[config.mk]
export PLATFORM = asap7
export DESIGN_NAME = rf_dump_reader_flat
export DESIGN_NICKNAME = d
export VERILOG_FILES = /design/src/rtl/rf_dump_reader_if.sv /design/src/rtl/rf_dump_reader.sv /design/src/flat_wrapper.sv
export SDC_FILE = /design/constraint.sdc
export NUM_CORES = 1
export LEC_CHECK = 0
export BUFFER_PORTS_ARGS = -buffer_cell BUFx2_ASAP7_75t_R
export CELL_PAD_IN_SITES_DETAIL_PLACEMENT = 2
export CELL_PAD_IN_SITES_GLOBAL_PLACEMENT = 2
export CORE_MARGIN = 2
export CORE_UTILIZATION = 31
export CORNER = BC
export DETAILED_ROUTE_END_ITERATION = 7
export PLACE_DENSITY = 0.81
export SLEW_MARGIN = 20
export SYNTH_ARGS = -nofsm -noshare
export SYNTH_HDL_FRONTEND = slang
export SYNTH_SLANG_ARGS = --single-unit
export TNS_END_PERCENT = 20
[constraint.sdc]
# times in ps, capacitances in fF
create_clock -name Clk -period 180 [get_ports Clk]
set_input_delay 9 -clock Clk [delete_from_list [all_inputs] [get_ports Clk]]
set_output_delay 9 -clock Clk [all_outputs]
set_load 2 [all_outputs]
[src/rtl/rf_dump_reader_if.sv]
// rf_dump_reader_if: control, register-file read port and output stream of the dump engine
interface rf_dump_reader_if #(
  parameter int AW = 5,
  parameter int DW = 32
);
  logic          Start;
  logic          Abort;
  logic [AW-1:0] RAddr;
  logic [DW-1:0] RData;
  logic          OutValid;
  logic          OutReady;
  logic [DW-1:0] OutData;
  logic [AW-1:0] OutIdx;
  logic          Busy;
  logic          Done;
  modport master (
    input  Start, Abort, RData, OutReady,
    output RAddr, OutValid, OutData, OutIdx, Busy, Done
  );
  modport slave (
    output Start, Abort, RData, OutReady,
    input  RAddr, OutValid, OutData, OutIdx, Busy, Done
  );
endinterface

[src/rtl/rf_dump_reader.sv]
// rf_dump_reader: walks the register file through a spare read port and streams each word out
module rf_dump_reader #(
  parameter int NREGS = 32,
  parameter int AW    = 5,
  parameter int DW    = 32
) (
  input logic             Clk,
  input logic             Reset,
  rf_dump_reader_if.master bus
);
  localparam logic [1:0] IDLE    = 2'd0;
  localparam logic [1:0] CAPTURE = 2'd1;
  localparam logic [1:0] SEND    = 2'd2;
  localparam logic [1:0] FIN     = 2'd3;
  localparam logic [AW-1:0] LAST = AW'(NREGS - 1);
  logic [1:0]    state_q, state_d;
  logic [AW-1:0] idx_q, idx_d;
  logic [AW-1:0] out_idx_q, out_idx_d;
  logic [DW-1:0] out_data_q, out_data_d;
  logic          out_valid_q, out_valid_d;
  logic          busy_q, busy_d;
  logic          done_q, done_d;
  // next-state logic; Abort during an active dump overrides whatever the state decided
  always_comb begin
    state_d     = state_q;
    idx_d       = idx_q;
    out_idx_d   = out_idx_q;
    out_data_d  = out_data_q;
    out_valid_d = out_valid_q;
    case (state_q)
      IDLE: if (!bus.Abort && bus.Start) begin
        idx_d   = '0;
        state_d = CAPTURE;
      end
      CAPTURE: begin
        out_data_d  = bus.RData;
        out_idx_d   = idx_q;
        out_valid_d = 1'b1;
        state_d     = SEND;
      end
      SEND: if (out_valid_q && bus.OutReady) begin
        out_valid_d = 1'b0;
        state_d     = (idx_q == LAST) ? FIN : CAPTURE;
        idx_d       = (idx_q == LAST) ? idx_q : idx_q + AW'(1);
      end
      default: begin
        idx_d   = '0;
        state_d = IDLE;
      end
    endcase
    if (bus.Abort && (state_q == CAPTURE || state_q == SEND)) begin
      state_d     = IDLE;
      out_valid_d = 1'b0;
      idx_d       = '0;
    end
    busy_d = (state_d == CAPTURE) || (state_d == SEND);
    done_d = (state_d == FIN);
  end
  // state and output registers; Busy/Done are registered from the next state
  always_ff @(posedge Clk) begin
    if (Reset) begin
      state_q     <= IDLE;
      idx_q       <= '0;
      out_idx_q   <= '0;
      out_data_q  <= '0;
      out_valid_q <= 1'b0;
      busy_q      <= 1'b0;
      done_q      <= 1'b0;
    end else begin
      state_q     <= state_d;
      idx_q       <= idx_d;
      out_idx_q   <= out_idx_d;
      out_data_q  <= out_data_d;
      out_valid_q <= out_valid_d;
      busy_q      <= busy_d;
      done_q      <= done_d;
    end
  end
  assign bus.RAddr    = idx_q;
  assign bus.OutValid = out_valid_q;
  assign bus.OutData  = out_data_q;
  assign bus.OutIdx   = out_idx_q;
  assign bus.Busy     = busy_q;
  assign bus.Done     = done_q;
endmodule

[src/flat_wrapper.sv]
// flat-port wrapper written by rule: the top's interface ports become plain ports
module rf_dump_reader_flat 
#(
  parameter int NREGS = 32,
  parameter int AW    = 5,
  parameter int DW    = 32
)
  (Clk, Reset, bus_Start, bus_Abort, bus_RData, bus_OutReady, bus_RAddr, bus_OutValid, bus_OutData, bus_OutIdx, bus_Busy, bus_Done);
  rf_dump_reader_if #(.AW(AW), .DW(DW)) bus_i ();
  input logic Clk;
  input logic Reset;
  input wire logic [$bits(bus_i.Start)-1:0] bus_Start;
  input wire logic [$bits(bus_i.Abort)-1:0] bus_Abort;
  input wire logic [$bits(bus_i.RData)-1:0] bus_RData;
  input wire logic [$bits(bus_i.OutReady)-1:0] bus_OutReady;
  output wire logic [$bits(bus_i.RAddr)-1:0] bus_RAddr;
  output wire logic [$bits(bus_i.OutValid)-1:0] bus_OutValid;
  output wire logic [$bits(bus_i.OutData)-1:0] bus_OutData;
  output wire logic [$bits(bus_i.OutIdx)-1:0] bus_OutIdx;
  output wire logic [$bits(bus_i.Busy)-1:0] bus_Busy;
  output wire logic [$bits(bus_i.Done)-1:0] bus_Done;
  assign bus_i.Start = bus_Start;
  assign bus_i.Abort = bus_Abort;
  assign bus_i.RData = bus_RData;
  assign bus_i.OutReady = bus_OutReady;
  assign bus_RAddr = bus_i.RAddr;
  assign bus_OutValid = bus_i.OutValid;
  assign bus_OutData = bus_i.OutData;
  assign bus_OutIdx = bus_i.OutIdx;
  assign bus_Busy = bus_i.Busy;
  assign bus_Done = bus_i.Done;
  rf_dump_reader #(.NREGS(NREGS), .AW(AW), .DW(DW)) u_core (.Clk(Clk), .Reset(Reset), .bus(bus_i));
endmodule
==> results.md, run 1 <==
- The number of max-capacitance violations reported is 0.
- The tightest min-delay check is of the in2reg type.
- The area share of the largest cell type after synthesis is 0.4610.
- After detailed routing, the M4 layer carries about 53 um of wire.
- The count of boundary I/O pins is 82.
- Summing all multi-input logic gate instances after layout gives roughly 12 sq um.
- Power spread over the standard cell area amounts to about 19000 nW/um^2.
- The final-report max-slew violation count is 0.
- Clock skew on the completed layout was measured at approximately 3.5 ps.
- The clock passes through at most 2 buffers.
- VDD sags by at most 4422 uV.
- The die width is 13.79 um.
- Dividing the detail-routed wire length by the instance count gives roughly 2.1 um.
- The number of placed instances with taps included is between 300 and 400.
- Row generation in the floorplan step produced 35 rows.
- Of all nets on the critical path, the largest fanout is 6.
- Setup total negative slack on the finished layout was measured at 0 ps.
- The flow ran to the end, and the final reports show no timing, DRC or antenna violations.
- The data arrival at the endpoint of the critical path is between 200 and 250 ps.
- At the end of the flow the core is filled with cells to 0.4181.
- The cell count after synthesis is about 230.
- The number of violations reported at the end of detailed-routing iteration 0 is 64.
- The area growth from synthesis to layout is 29.18%.
- The total overflow left after global routing is 0.
- The placement-stage cell area is about 38 sq um.
- The first global-routing pass estimated roughly 1.3 mm of wire.
- The flop and latch count out of synthesis is 47.
- Setup violations remaining at the end of the flow were counted as 0.
- Synthesis produced a netlist with a net count of roughly 270.
- Setup repair after global routing left no endpoint under its margin.
- Yosys attributes the largest share of cell area to DFFHQNx1_ASAP7_75t_R, OA211x2_ASAP7_75t_R, OR3x1_ASAP7_75t_R.
- The repair_antennas step left the layout with diodes totalling 0.
- STA classifies the critical path startpoint as a flip-flop.
- The largest single stage delay on the critical path is approximately 57 ps.
- Entering global routing, the biggest net connects 29 pins.
- The clock sink count is 47.
- The critical-path cell with the highest stage delay is DFFHQNx1_ASAP7_75t_R.
- The post-CTS setup repair buffer count is 0.
- For the pin with the worst max-slew slack, the measured transition is 69.05 ps.
- The post-route antenna net violation count is 0.
- The number of buffer cells added on primary ports is 81.
- The mean instance size in the synthesized netlist is approximately 0.13 sq um.
- Registers take ~14 sq um.
- The routed via count divided by cell count is 6.171.
- The number of different library cells used by synthesis comes to 26.
- The final period demand of the worst path is about 170 ps.
- For this run, the post-layout net count is 360.
- The endpoint identified for the worst register-to-register timing path is u_core.bus.RAddr[4].
- For flop-to-flop paths, the worst setup slack is 9 ps.
- The count of endpoints failing hold in the final timing report came to 0.
- The routability congestion estimate from global placement is around 0.52.
- The total die area is approximately 190 sq um.
- The overall routed net length is 822 um.
- The post-layout instance count excluding filler cells is approximately 390.
- In this run the worst setup path terminates at u_core.bus.RAddr[4].
- The worst register-to-register path begins at u_core.state_q[0].
- The TritonCTS clock tree is built.
- The post-route cell area is a little under 40 sq um.
- The largest total area in the synthesized netlist belongs to DFFHQNx1_ASAP7_75t_R.
- The category of the critical setup timing path is reg2reg.
- The required time at the endpoint of the critical path is 216 ps.
- In the routed design, unresolved DRC markers number 0.
- The initial core utilization is 0.3237.
- The sequential element share of the synthesized area is 0.4610.
- The clock slew seen by the registers of the worst setup and hold paths is around 29 ps.
- The area of the core is about 90 sq um.
- The most common cell after layout, fill and taps aside is BUFx2_ASAP7_75t_R.
- The highest achievable clock rate is around 5.8 GHz.
- The tree is rooted in a BUFx2_ASAP7_75t_R.
- Hold is met by roughly 3.0 ps.
- Dividing the final minimum period by the clock period gives 0.9509.
- In this run, CTS created clock tree buffers numbering 5.
- Before antenna repair, the detailed router went through 4 iterations.
- The number of cells on the worst reg-to-reg path is 5.
- Summed over all cells, the static leakage comes to approximately 0.025 uW.
- The via count of the first global-routing pass is roughly 2400.
- The clock latency on the worst-skew pair is 40 ps.
- Traced cell by cell, the critical path runs through INVx1, OR4x2, OR5x1, AOI221x1, BUFx2.
- In the layout the commonest cells are BUFx2_ASAP7_75t_R, INVx1_ASAP7_75t_R, DFFHQNx1_ASAP7_75t_R.
- The worst setup path is captured at a flip-flop.
- The routed layout has 2419 vias.
- Measured against its own limit, the worst slew margin works out to 0.7842.
- The source of the critical timing path is u_core.state_q[0].
- Across every metal layer, demand over resource in global routing totals 0.05133.
- The wire length the detailed router placed on M2 is about 330 um.
- The estimated wirelength of the detail-placed design is 643.9 um.
- Measured along the y axis, the die boundary spans approximately 14 um.
- In the final layout, the share of cells above drive strength 1 is 0.5062.
- The detailed router used layers up to and including M5.
- Summing every instance area after synthesis gives a little under 30 sq um.
- The number of filler instances in the final layout is about 610.
- Wire segments on M3 add up to between 300 and 400 um in the final route.
- The total number of yosys warnings is 1.
- CTS built an H-tree with a depth of 2.
flip-flops by register name, indices dropped and copies added (netlist names):
name	flops
u_core.bus.OutIdx	5
u_core.bus.OutValid	1
u_core.bus.Busy	1
u_core.bus.RAddr	5
u_core.bus.Done	1
u_core.bus.OutData	32
u_core.state_q	2
stage by stage:
step | power (uW) | setup WS (ps)
6_report | 713.0 | 8.836
3_5_place_dp | 563.6 | 14.10
5_1_grt | 736.8 | 4.857
2_1_floorplan | 517.0 | 19.53
3_3_place_gp | 562.1 | 16.67
4_1_cts | 720.3 | 10.49
worst max-delay path: cells and delay by family, from the launching register on:
| kind | cells | cell delay [ps] |
|---|---|---|
| buffers and inverters | 2 | 28 |
| and+or+nand+nor | 2 | 68 |
| DFF | 1 | 57 |
| AOI/OAI and AO/OA | 1 | 12 |
routing by layer:
layer,GRT usage,vias up
M1,-,968
M2,0.1055,1272
M3,0.09917,125
M4,0.01886,54
M5,0.02790,0
M6,0,0
M7,0,-
final cells by class:
type,instances,share of cell area
Sequential cell,47,0.3569
Clock buffer,6,0.01139
Inverter,51,0.05847
Multi-Input combinational cell,117,0.3185
Timing Repair Buffer,101,0.2016
Tap cell,70,0.05315
power by group:
group	switching (uW)	internal [uW]
sequential	6.51	417
clock	120	45.1
combinational	59.0	65.7
total	185	528
cell families after synthesis:
| group | share of synthesized area |
|---|---|
| buf+inv | 0.1275 |
| xor+xnor | 0.005395 |
| simple gates | 0.1913 |
| compound gates | 0.2148 |
| flops | 0.4610 |
synthesized netlist by cell type:
library cell,instances
AND2x2_ASAP7_75t_R,4
AND3x1_ASAP7_75t_R,5
AND5x1_ASAP7_75t_R,1
AO21x1_ASAP7_75t_R,2
AOI21x1_ASAP7_75t_R,1
AOI221x1_ASAP7_75t_R,1
BUFx2_ASAP7_75t_R,16
BUFx3_ASAP7_75t_R,1
BUFx6f_ASAP7_75t_R,2
DFFHQNx1_ASAP7_75t_R,47
INVx1_ASAP7_75t_R,50
INVx2_ASAP7_75t_R,1
NAND2x1_ASAP7_75t_R,3
NAND3x1_ASAP7_75t_R,1
NOR2x1_ASAP7_75t_R,2
OA211x2_ASAP7_75t_R,43
OA21x2_ASAP7_75t_R,3
OA31x2_ASAP7_75t_R,1
OAI21x1_ASAP7_75t_R,3
OR2x2_ASAP7_75t_R,1
OR2x4_ASAP7_75t_R,1
OR3x1_ASAP7_75t_R,39
OR4x1_ASAP7_75t_R,1
OR4x2_ASAP7_75t_R,1
OR5x1_ASAP7_75t_R,3
XOR2x2_ASAP7_75t_R,1
worst min-delay path by stage:
stage,from,endpoint,cells past startpoint,slack (ps)
global placement,Reset,u_core.bus.RAddr[4],2,23
finish,Reset,u_core.state_q[1],4,3
CTS,bus_RData[11],u_core.bus.OutData[11],3,2
floorplan,Reset,u_core.bus.RAddr[4],1,6
global route,bus_RData[11],u_core.bus.OutData[11],3,0.6
detailed placement,Reset,u_core.bus.RAddr[4],2,23
timing repair:
item                                   4_1_cts  5_1_grt
setup endpoints to repair                    0        0
hold buffers                                 6        0
resized for setup                            0        0
endpoints found under the hold margin        6        0
Power figures use the tool's default switching activity.
==> inputs of run 2 (changes only) <==
--- a/config.mk
+++ b/config.mk
@@ -11,6 +11,7 @@
 export CORE_MARGIN = 2
 export CORE_UTILIZATION = 31
 export CORNER = BC
+export CTS_BUF_LIST = BUFx16f_ASAP7_75t_R
 export DETAILED_ROUTE_END_ITERATION = 7
 export PLACE_DENSITY = 0.81
 export SLEW_MARGIN = 20
==> run 2 against run 1 <==
  * Power is 34% higher
  * Cell count is 0.77% lower
  * Non-clock buffer count is 3 lower
  * Critical endpoint unchanged
  * Worst setup slack better by 1.8 ps
  * Largest power group unchanged
  * First-iteration DRC count is 23% lower
  * Count of clock-buffer cells in the layout is 1 lower
  * Combinational power hardly changed
  * Critical path depth stayed put
  * Fmax is 1.0% higher
  * Highest routed layer unchanged
  * Sequential power is 1% higher
  * Die area stayed put
  * Critical path type unchanged
==> results.md, run 2 (same netlist as run 1, synthesis figures left out) <==
- The total die area is 190.2 sq um (unchanged).
- The routed via count was 2390 (-1.2%).
- The number of violations reported at the end of detailed-routing iteration 0 is 49 (-23%).
- The number of max-capacitance violations reported is 0 (unchanged).
- The net count of the finished layout is 357 (-0.83%).
- The dominant delay contributor by cell family on the critical path is simple AND/OR/NAND/NOR gates.
- The vertical die dimension is 13.79 um (unchanged).
- The maximum vdd drop is 7822 uV (+77%).
- The number of clock buffers inserted by TritonCTS is 5 (unchanged).
- The most common cell after layout, fill and taps aside is BUFx2_ASAP7_75t_R.
- The total of hold buffers inserted after clock tree synthesis was 3 (-3).
- The global-route total usage across every layer is 0.05137 (about the same).
- Setup repair after global routing left no endpoint under its margin.
- The overall routed net length came to 821 um (-0.12%).
- The number of buffer cells added on primary ports is 81 (unchanged).
- The post-route cell area is 39.40 sq um (+2.6%).
- The switching power as a share of total power is 0.2222 (-0.03754).
- STA classifies the critical path endpoint as a flip-flop.
- The worst setup slack for register-to-register paths came to 11 ps (+2 ps).
- The root buffer cell chosen for the clock tree is BUFx16f_ASAP7_75t_R.
- The area of the core is 91.85 sq um (unchanged).
- The residual DRC count was 0 (unchanged).
- The post-CTS setup repair buffer count was 0 (unchanged).
- The critical-path cell with the highest stage delay is DFFHQNx1_ASAP7_75t_R.
- The number of buffer and inverter stages on the critical path is 2 (unchanged).
- The total power density per cell area is 24210 nW/um^2 (+30%).
- The post-cts repair resize count came to 0 (unchanged).
- The worst hold path terminates at u_core.state_q[1].
- The accumulated negative setup slack came to 0 ps (unchanged).
- The required time at the endpoint of the critical path was 204 ps (-12 ps).
- The placement-stage cell area is 37.53 sq um (unchanged).
- The worst setup path is of the reg2reg kind.
- The cell depth of the worst flop-to-flop path is 5 (unchanged).
- The worst flop-to-flop path startpoint is u_core.state_q[0].
- The area used by multi-input combinational logic came to 12.23 sq um (unchanged).
- The fraction of final layout cells sized beyond drive strength 1 was 0.4984 (-0.007779).
- The final-report max-slew violation count is 0 (unchanged).
- The number of cells on the worst hold path came to 3 (-1).
- The routed via count divided by cell count is 6.144 (-0.44%).
- The share of the core filled with cells in the final layout is 0.4289 (+0.01079).
- The measured slew at the worst slew-check pin came to 68.38 ps (-0.6711 ps).
- The average detailed-routed wire length per instance was 2.111 um (+0.65%).
- The combinational cell fraction of total power was 0.129 (-0.046).
- The footprint of the flip-flops and latches is 13.71 sq um (unchanged).
- The maximum fanout encountered on the critical timing path came to 6 (unchanged).
- The internal power of the cells is 741.7 uW (+41%).
- The longest individual stage delay on the worst path came to 52 ps (-5 ps).
- The data arrival at the endpoint of the critical path came to 193 ps (-14 ps).
- The aggregate global routing overflow came to 0 (unchanged).
- The critical path goes through INVx1, OR4x2, OR5x1, AOI221x1, BUFx2.
- The worst setup path is launched from a flip-flop.
- The clock sink count is 47 (unchanged).
- The startpoint of the worst hold path is bus_Abort.
- The initial core utilization is 0.3237 (unchanged).
- The kind of path behind the tightest hold check is in2reg.
- The routability congestion estimate from global placement is 0.5200 (unchanged).
- The synthesis-to-layout area growth is 32.51%.
- The share of the clock period used by the worst path came to 0.9411 (-0.009818).
- The number of setup violations in the final report was 0 (unchanged).
- The number of inserted diodes is 0 (unchanged).
- The flow ran to the end, and the final reports show no timing, DRC or antenna violations.
- The via count of the first global-routing pass is 2401 (+0.46%).
- The worst max-slew margin expressed relative to the limit came to 0.7863 (+0.002097).
- The number of filler instances in the final layout is 600 (-1.2%).
- The post-route antenna net violation count is 0 (unchanged).
- The buffer levels on the longest clock path came to 2 (unchanged).
- The estimated wirelength of the detail-placed design is 643.9 um (unchanged).
- The count of endpoints failing hold in the final timing report is 0 (unchanged).
- The die width is 13.79 um (unchanged).
- The first-pass GRT wire length came to 1.261 mm (about the same).
- The flip-flop count of the largest register, all copies and words added is 32 (unchanged).
- The clock latency on the worst-skew pair is 32 ps (-9 ps).
- The switching power of the nets is 211.9 uW (+14%).
- The number of placed instances with taps included came to 380 (unchanged).
- The count of boundary I/O pins is 82 (unchanged).
- In the layout the commonest cells are BUFx2_ASAP7_75t_R, INVx1_ASAP7_75t_R, DFFHQNx1_ASAP7_75t_R.
- The final period demand of the worst path is 169.4 ps (-1.767 ps).
- The clock power share is 0.420 (+0.189).
- The highest achievable clock rate is 5.903 GHz (+1.0%).
- The clock slew seen by the registers of the worst setup and hold paths was 9 ps (-20 ps).
- The TritonCTS clock tree is built.
- The worst clock skew is 1.893 ps (-1.562 ps).
- The worst register-to-register path ends at u_core.bus.RAddr[4].
- The level count of the clock H-tree is 2 (unchanged).
- The proportion of power drawn by flip-flops and latches was 0.450 (-0.144).
- The post-layout instance count excluding filler cells is 389 (-0.77%).
- The pin count of the biggest net entering global routing is 29 (unchanged).
- The leakage power figure came to 0.02613 uW (+5.0%).
- The standard-cell row count came to 35 (unchanged).
- The iteration count of the initial detailed-routing pass is 4 (unchanged).
run 2: cell types whose count changed in the layout (fill, tap and decap cells not counted):
cell	change
BUFx2_ASAP7_75t_R	-9
BUFx16f_ASAP7_75t_R	+5
INVx1_ASAP7_75t_R	+1
run 2: power groups by stage:
stage                     clock network [uW]  registers [uW]  logic, uW
after CTS                                407             430        126
final                                    401             429        123
after global placement                     0             439        123
after floorplan                            0             438       79.3
after detailed placement                   0             439        124
after global routing                     418             429        130
run 2: worst reg2reg max path, delay by kind of cell, from the launching register on:
family,cells,stage delay [ps]
and+or+nand+nor,2,68
DFF,1,52
buffers and inverters,2,29
AOI/OAI and AO/OA,1,12
run 2: worst max path at each step:
stage	startpoint	to	slack [ps]	cells after the start
floorplan	u_core.bus.RAddr[2]	u_core.bus.RAddr[1]	20	4
global placement	u_core.state_q[1]	u_core.bus.Done	17	4
detailed placement	u_core.state_q[1]	u_core.bus.Done	14	4
CTS	u_core.state_q[0]	u_core.bus.RAddr[4]	12	5
global route	u_core.state_q[0]	u_core.bus.RAddr[4]	7	5
finish	u_core.state_q[0]	u_core.bus.RAddr[4]	11	5
run 2: stage by stage:
step	setup slack (ps)	hold slack (ps)	total power (uW)
floorplan	19.53	5.682	517.0
global placement	16.67	22.75	562.1
detailed placement	14.10	22.95	563.6
CTS	11.92	9.195	962.4
global route	7.267	10.13	977.5
finish	10.60	9.974	953.6
run 2: final cells by class:
| type | instances | share of cell area |
|---|---|---|
| Timing Repair Buffer | 98 | 0.1910 |
| Inverter | 51 | 0.05699 |
| Tap cell | 70 | 0.05181 |
| Sequential cell | 47 | 0.3479 |
| Multi-Input combinational cell | 117 | 0.3105 |
| Clock buffer | 5 | 0.04071 |
| Clock inverter | 1 | 0.001110 |
run 2: per-layer routing:
layer / vias to the layer above / routed length (um) / track usage
M1: 962 / - / -
M3: 117 / 379 / 0.1003
M2: 1259 / 328 / 0.1054
M4: 52 / 52 / 0.01845
M6: 0 / 0 / 0
M5: 0 / 61 / 0.02727
M7: - / 0 / 0
==> inputs of run 3 (changes only) <==
==> constraint.sdc (replaced) <==
# times in ps, capacitances in fF
create_clock -name Clk -period 178 [get_ports Clk]
set_input_delay 8.9 -clock Clk [delete_from_list [all_inputs] [get_ports Clk]]
set_output_delay 8.9 -clock Clk [all_outputs]
set_load 2 [all_outputs]
==> run 3 against run 2 <==
  * Sequential share of layout area up 0.12 points
  * Worst setup slack better by 0.83 ps
  * Count of clock-buffer cells in the layout unchanged
  * Fmax up 1.7%
  * Via count down 0.63%
  * First-iteration DRC count up 10%
  * Largest cell class unchanged
  * Largest power group unchanged
  * Highest routed layer unchanged
==> results.md, run 3 (same netlist as run 1, synthesis figures left out) <==
- The number of clock buffers inserted by TritonCTS was 5 (unchanged).
- The path with the worst hold slack has its endpoint at u_core.bus.Done.
- The share of the core filled with cells in the final layout is 0.4275 (-0.001429).
- The worst slack after detailed placement is 12.80 ps (-1.300 ps).
- The routed via count divided by cell count is 6.121 (-0.37%).
- The leakage power figure is 0.02602 uW (-0.42%).
- The die width is 13.79 um (unchanged).
- The iteration count of the initial detailed-routing pass is 4 (unchanged).
- The number of violations reported at the end of detailed-routing iteration 0 is 54 (+10%).
- The longest individual stage delay on the worst path came to 51 ps (about the same).
- The flip-flop count of the largest register, all copies and words added was 32 (unchanged).
- The global-route total usage across every layer is 0.05305 (+0.001679).
- The final period demand of the worst path was 166.6 ps (-2.834 ps).
- The post-route antenna net violation count is 0 (unchanged).
- The startpoint class of the critical path is a flip-flop.
- The routability congestion estimate from global placement was 0.5132 (-1.3%).
- The level count of the clock H-tree is 2 (unchanged).
- The total M4 wirelength after detailed routing is 48 um (-7.7%).
- The tightest min-delay check is of the in2reg type.
- The measured slew at the worst slew-check pin is 63.23 ps (-5.151 ps).
- The TritonCTS clock tree is built.
- The first-pass GRT wire length is 1.305 mm (+3.5%).
- The number of max-capacitance violations reported came to 0 (unchanged).
- The total die area is 190.2 sq um (unchanged).
- The worst flop-to-flop path startpoint is u_core.state_q[0].
- The standard-cell row count is 35 (unchanged).
- The number of buffer cells added on primary ports came to 81 (unchanged).
- The accumulated negative setup slack is 0 ps (unchanged).
- Leaving out fill and tap cells, the most frequent cells in the layout are BUFx2_ASAP7_75t_R, INVx1_ASAP7_75t_R, DFFHQNx1_ASAP7_75t_R.
- The worst clock skew was 2.252 ps (+0.3587 ps).
- The share of the clock period used by the worst path is 0.9357 (-0.005347).
- The setup path with the least slack is of type reg2reg.
- Setup repair after global routing left no endpoint under its margin.
- The count of boundary I/O pins was 82 (unchanged).
- The initial core utilization is 0.3237 (unchanged).
- The aggregate global routing overflow is 0 (unchanged).
- The data arrival at the endpoint of the critical path came to 191 ps (-2 ps).
- The area of the core is 91.85 sq um (unchanged).
- The net count of the finished layout is 356 (-0.28%).
- The pin count of the biggest net entering global routing is 39 (+34%).
- The clock sink count was 47 (unchanged).
- The most common cell after layout, fill and taps aside is BUFx2_ASAP7_75t_R.
- The cell depth of the worst flop-to-flop path is 5 (unchanged).
- The worst setup slack after layout is 11.44 ps (+0.8339 ps).
- The maximum fanout encountered on the critical timing path is 6 (unchanged).
- The clock latency on the worst-skew pair is 32 ps (about the same).
- The number of setup violations in the final report was 0 (unchanged).
- The worst hold path begins at bus_OutReady.
- The vertical die dimension came to 13.79 um (unchanged).
- The routed via count came to 2375 (-0.63%).
- The routing layer with the top usage in global route is M2.
- The maximum vdd drop came to 6363 uV (-19%).
- The run finished with clean final reports.
- The final-report max-slew violation count is 0 (unchanged).
- The M4 layer usage reported by global route is 0.01886 (+0.0004100).
- The endpoint of the worst register-to-register path is u_core.bus.RAddr[4].
- The fraction of final layout cells sized beyond drive strength 1 is 0.4969 (-0.001577).
- The tree is rooted in a BUFx16f_ASAP7_75t_R.
- The required time at the endpoint of the critical path is 202 ps (about the same).
- The count of endpoints failing hold in the final timing report is 0 (unchanged).
- The number of inserted diodes is 0 (unchanged).
- The wire length the detailed router placed on M2 is 338 um (+3.0%).
- The highest achievable clock rate came to 6.004 GHz (+1.7%).
- The buffer levels on the longest clock path came to 2 (unchanged).
- The number of cells on the worst hold path came to 3 (unchanged).
- The nature of the critical path endpoint is a flip-flop.
- The residual DRC count was 0 (unchanged).
- The worst max-slew margin expressed relative to the limit was 0.8024 (+0.01610).
- The global routing usage on M2 is 0.1114 (+0.006066).
- The synthesis-to-layout area growth is 32.07%.
- The signal on the critical path passes through INVx1, OR4x2, OR5x1, AOI221x1, BUFx2.
- The critical-path cell with the highest stage delay is DFFHQNx1_ASAP7_75t_R.
- The clock slew seen by the registers of the worst setup and hold paths is 9 ps (about the same).
- The average detailed-routed wire length per instance came to 2.152 um (+2.0%).
- The via count of the first global-routing pass is 2414 (+0.54%).
- The M3 track demand over resource is 0.1001 (-0.0001557).
- The sum of M3 wire segment lengths after detailed routing was 378 um (-0.26%).
- The total power density per cell area is 24560 nW/um^2 (+1.5%).
- The worst setup slack for register-to-register paths is 11 ps (about the same).
- The estimated wirelength of the detail-placed design is 649.5 um (+0.87%).
- The overall routed net length was 835 um (+1.7%).
-- run 3: cell count changes in the layout (fill, tap and decap cells not counted) --
cell / before / now
BUFx3_ASAP7_75t_R: 11 / 12
BUFx2_ASAP7_75t_R: 84 / 83
BUFx6f_ASAP7_75t_R: 3 / 2
-- run 3: worst max-delay path by stage --
stage | startpoint | endpoint | slack [ps] | depth (start not counted)
detailed placement | u_core.state_q[1] | u_core.bus.Done | 13 | 4
CTS | u_core.state_q[0] | u_core.bus.RAddr[4] | 11 | 5
floorplan | u_core.bus.RAddr[2] | u_core.bus.RAddr[1] | 18 | 4
global route | u_core.state_q[1] | u_core.bus.Done | 7 | 4
finish | u_core.state_q[0] | u_core.bus.RAddr[4] | 11 | 5
global placement | u_core.state_q[1] | u_core.bus.Done | 15 | 4
-- run 3: power by group --
part,internal [uW],switching (uW)
Sequential,427,6.55
Clock,257,150
Combinational,64.6,59.1
Total,749,215
-- run 3: critical path, delay by kind of cell, from the launching register on --
family                 cells  cell delay, ps
AO/OA/AOI/OAI              1              12
buffers and inverters      2              29
flip-flops                 1              51
AND/OR/NAND/NOR            2              66
-- run 3: layout make-up --
cell class	instances	area, sq um
Timing Repair Buffer	97	7.392
Clock buffer	5	1.604
Clock inverter	1	0.04374
Tap cell	70	2.041
Fill cell	621	52.59
Sequential cell	47	13.71
Inverter	51	2.245
Multi-Input combinational cell	117	12.23
-- run 3: per-stage QoR --
step	hold slack [ps]	std cells	cell area [sq um]	power [uW]
after global routing	9.189	388	39.26	990.1
after global placement	23.21	380	37.47	568.1
final	9.654	388	39.26	964.4
after floorplan	5.582	234	29.73	522.8
after CTS	8.824	388	39.26	971.7
after detailed placement	23.47	380	37.47	569.3
-- run 3: timing repair --
item / 4_1_cts / 5_1_grt
setup buffers: 0 / 0
resized for setup: 0 / 0
endpoints found under the hold margin: 1 / 0
endpoints found under the setup margin: 0 / 0
hold buffers: 2 / 0
-- run 3: routing by layer --
layer,vias to the layer above,part of all wire
M1,960,-
M2,1250,0.40
M3,109,0.45
M4,56,0.057
M5,0,0.083
M6,0,0
M7,-,0
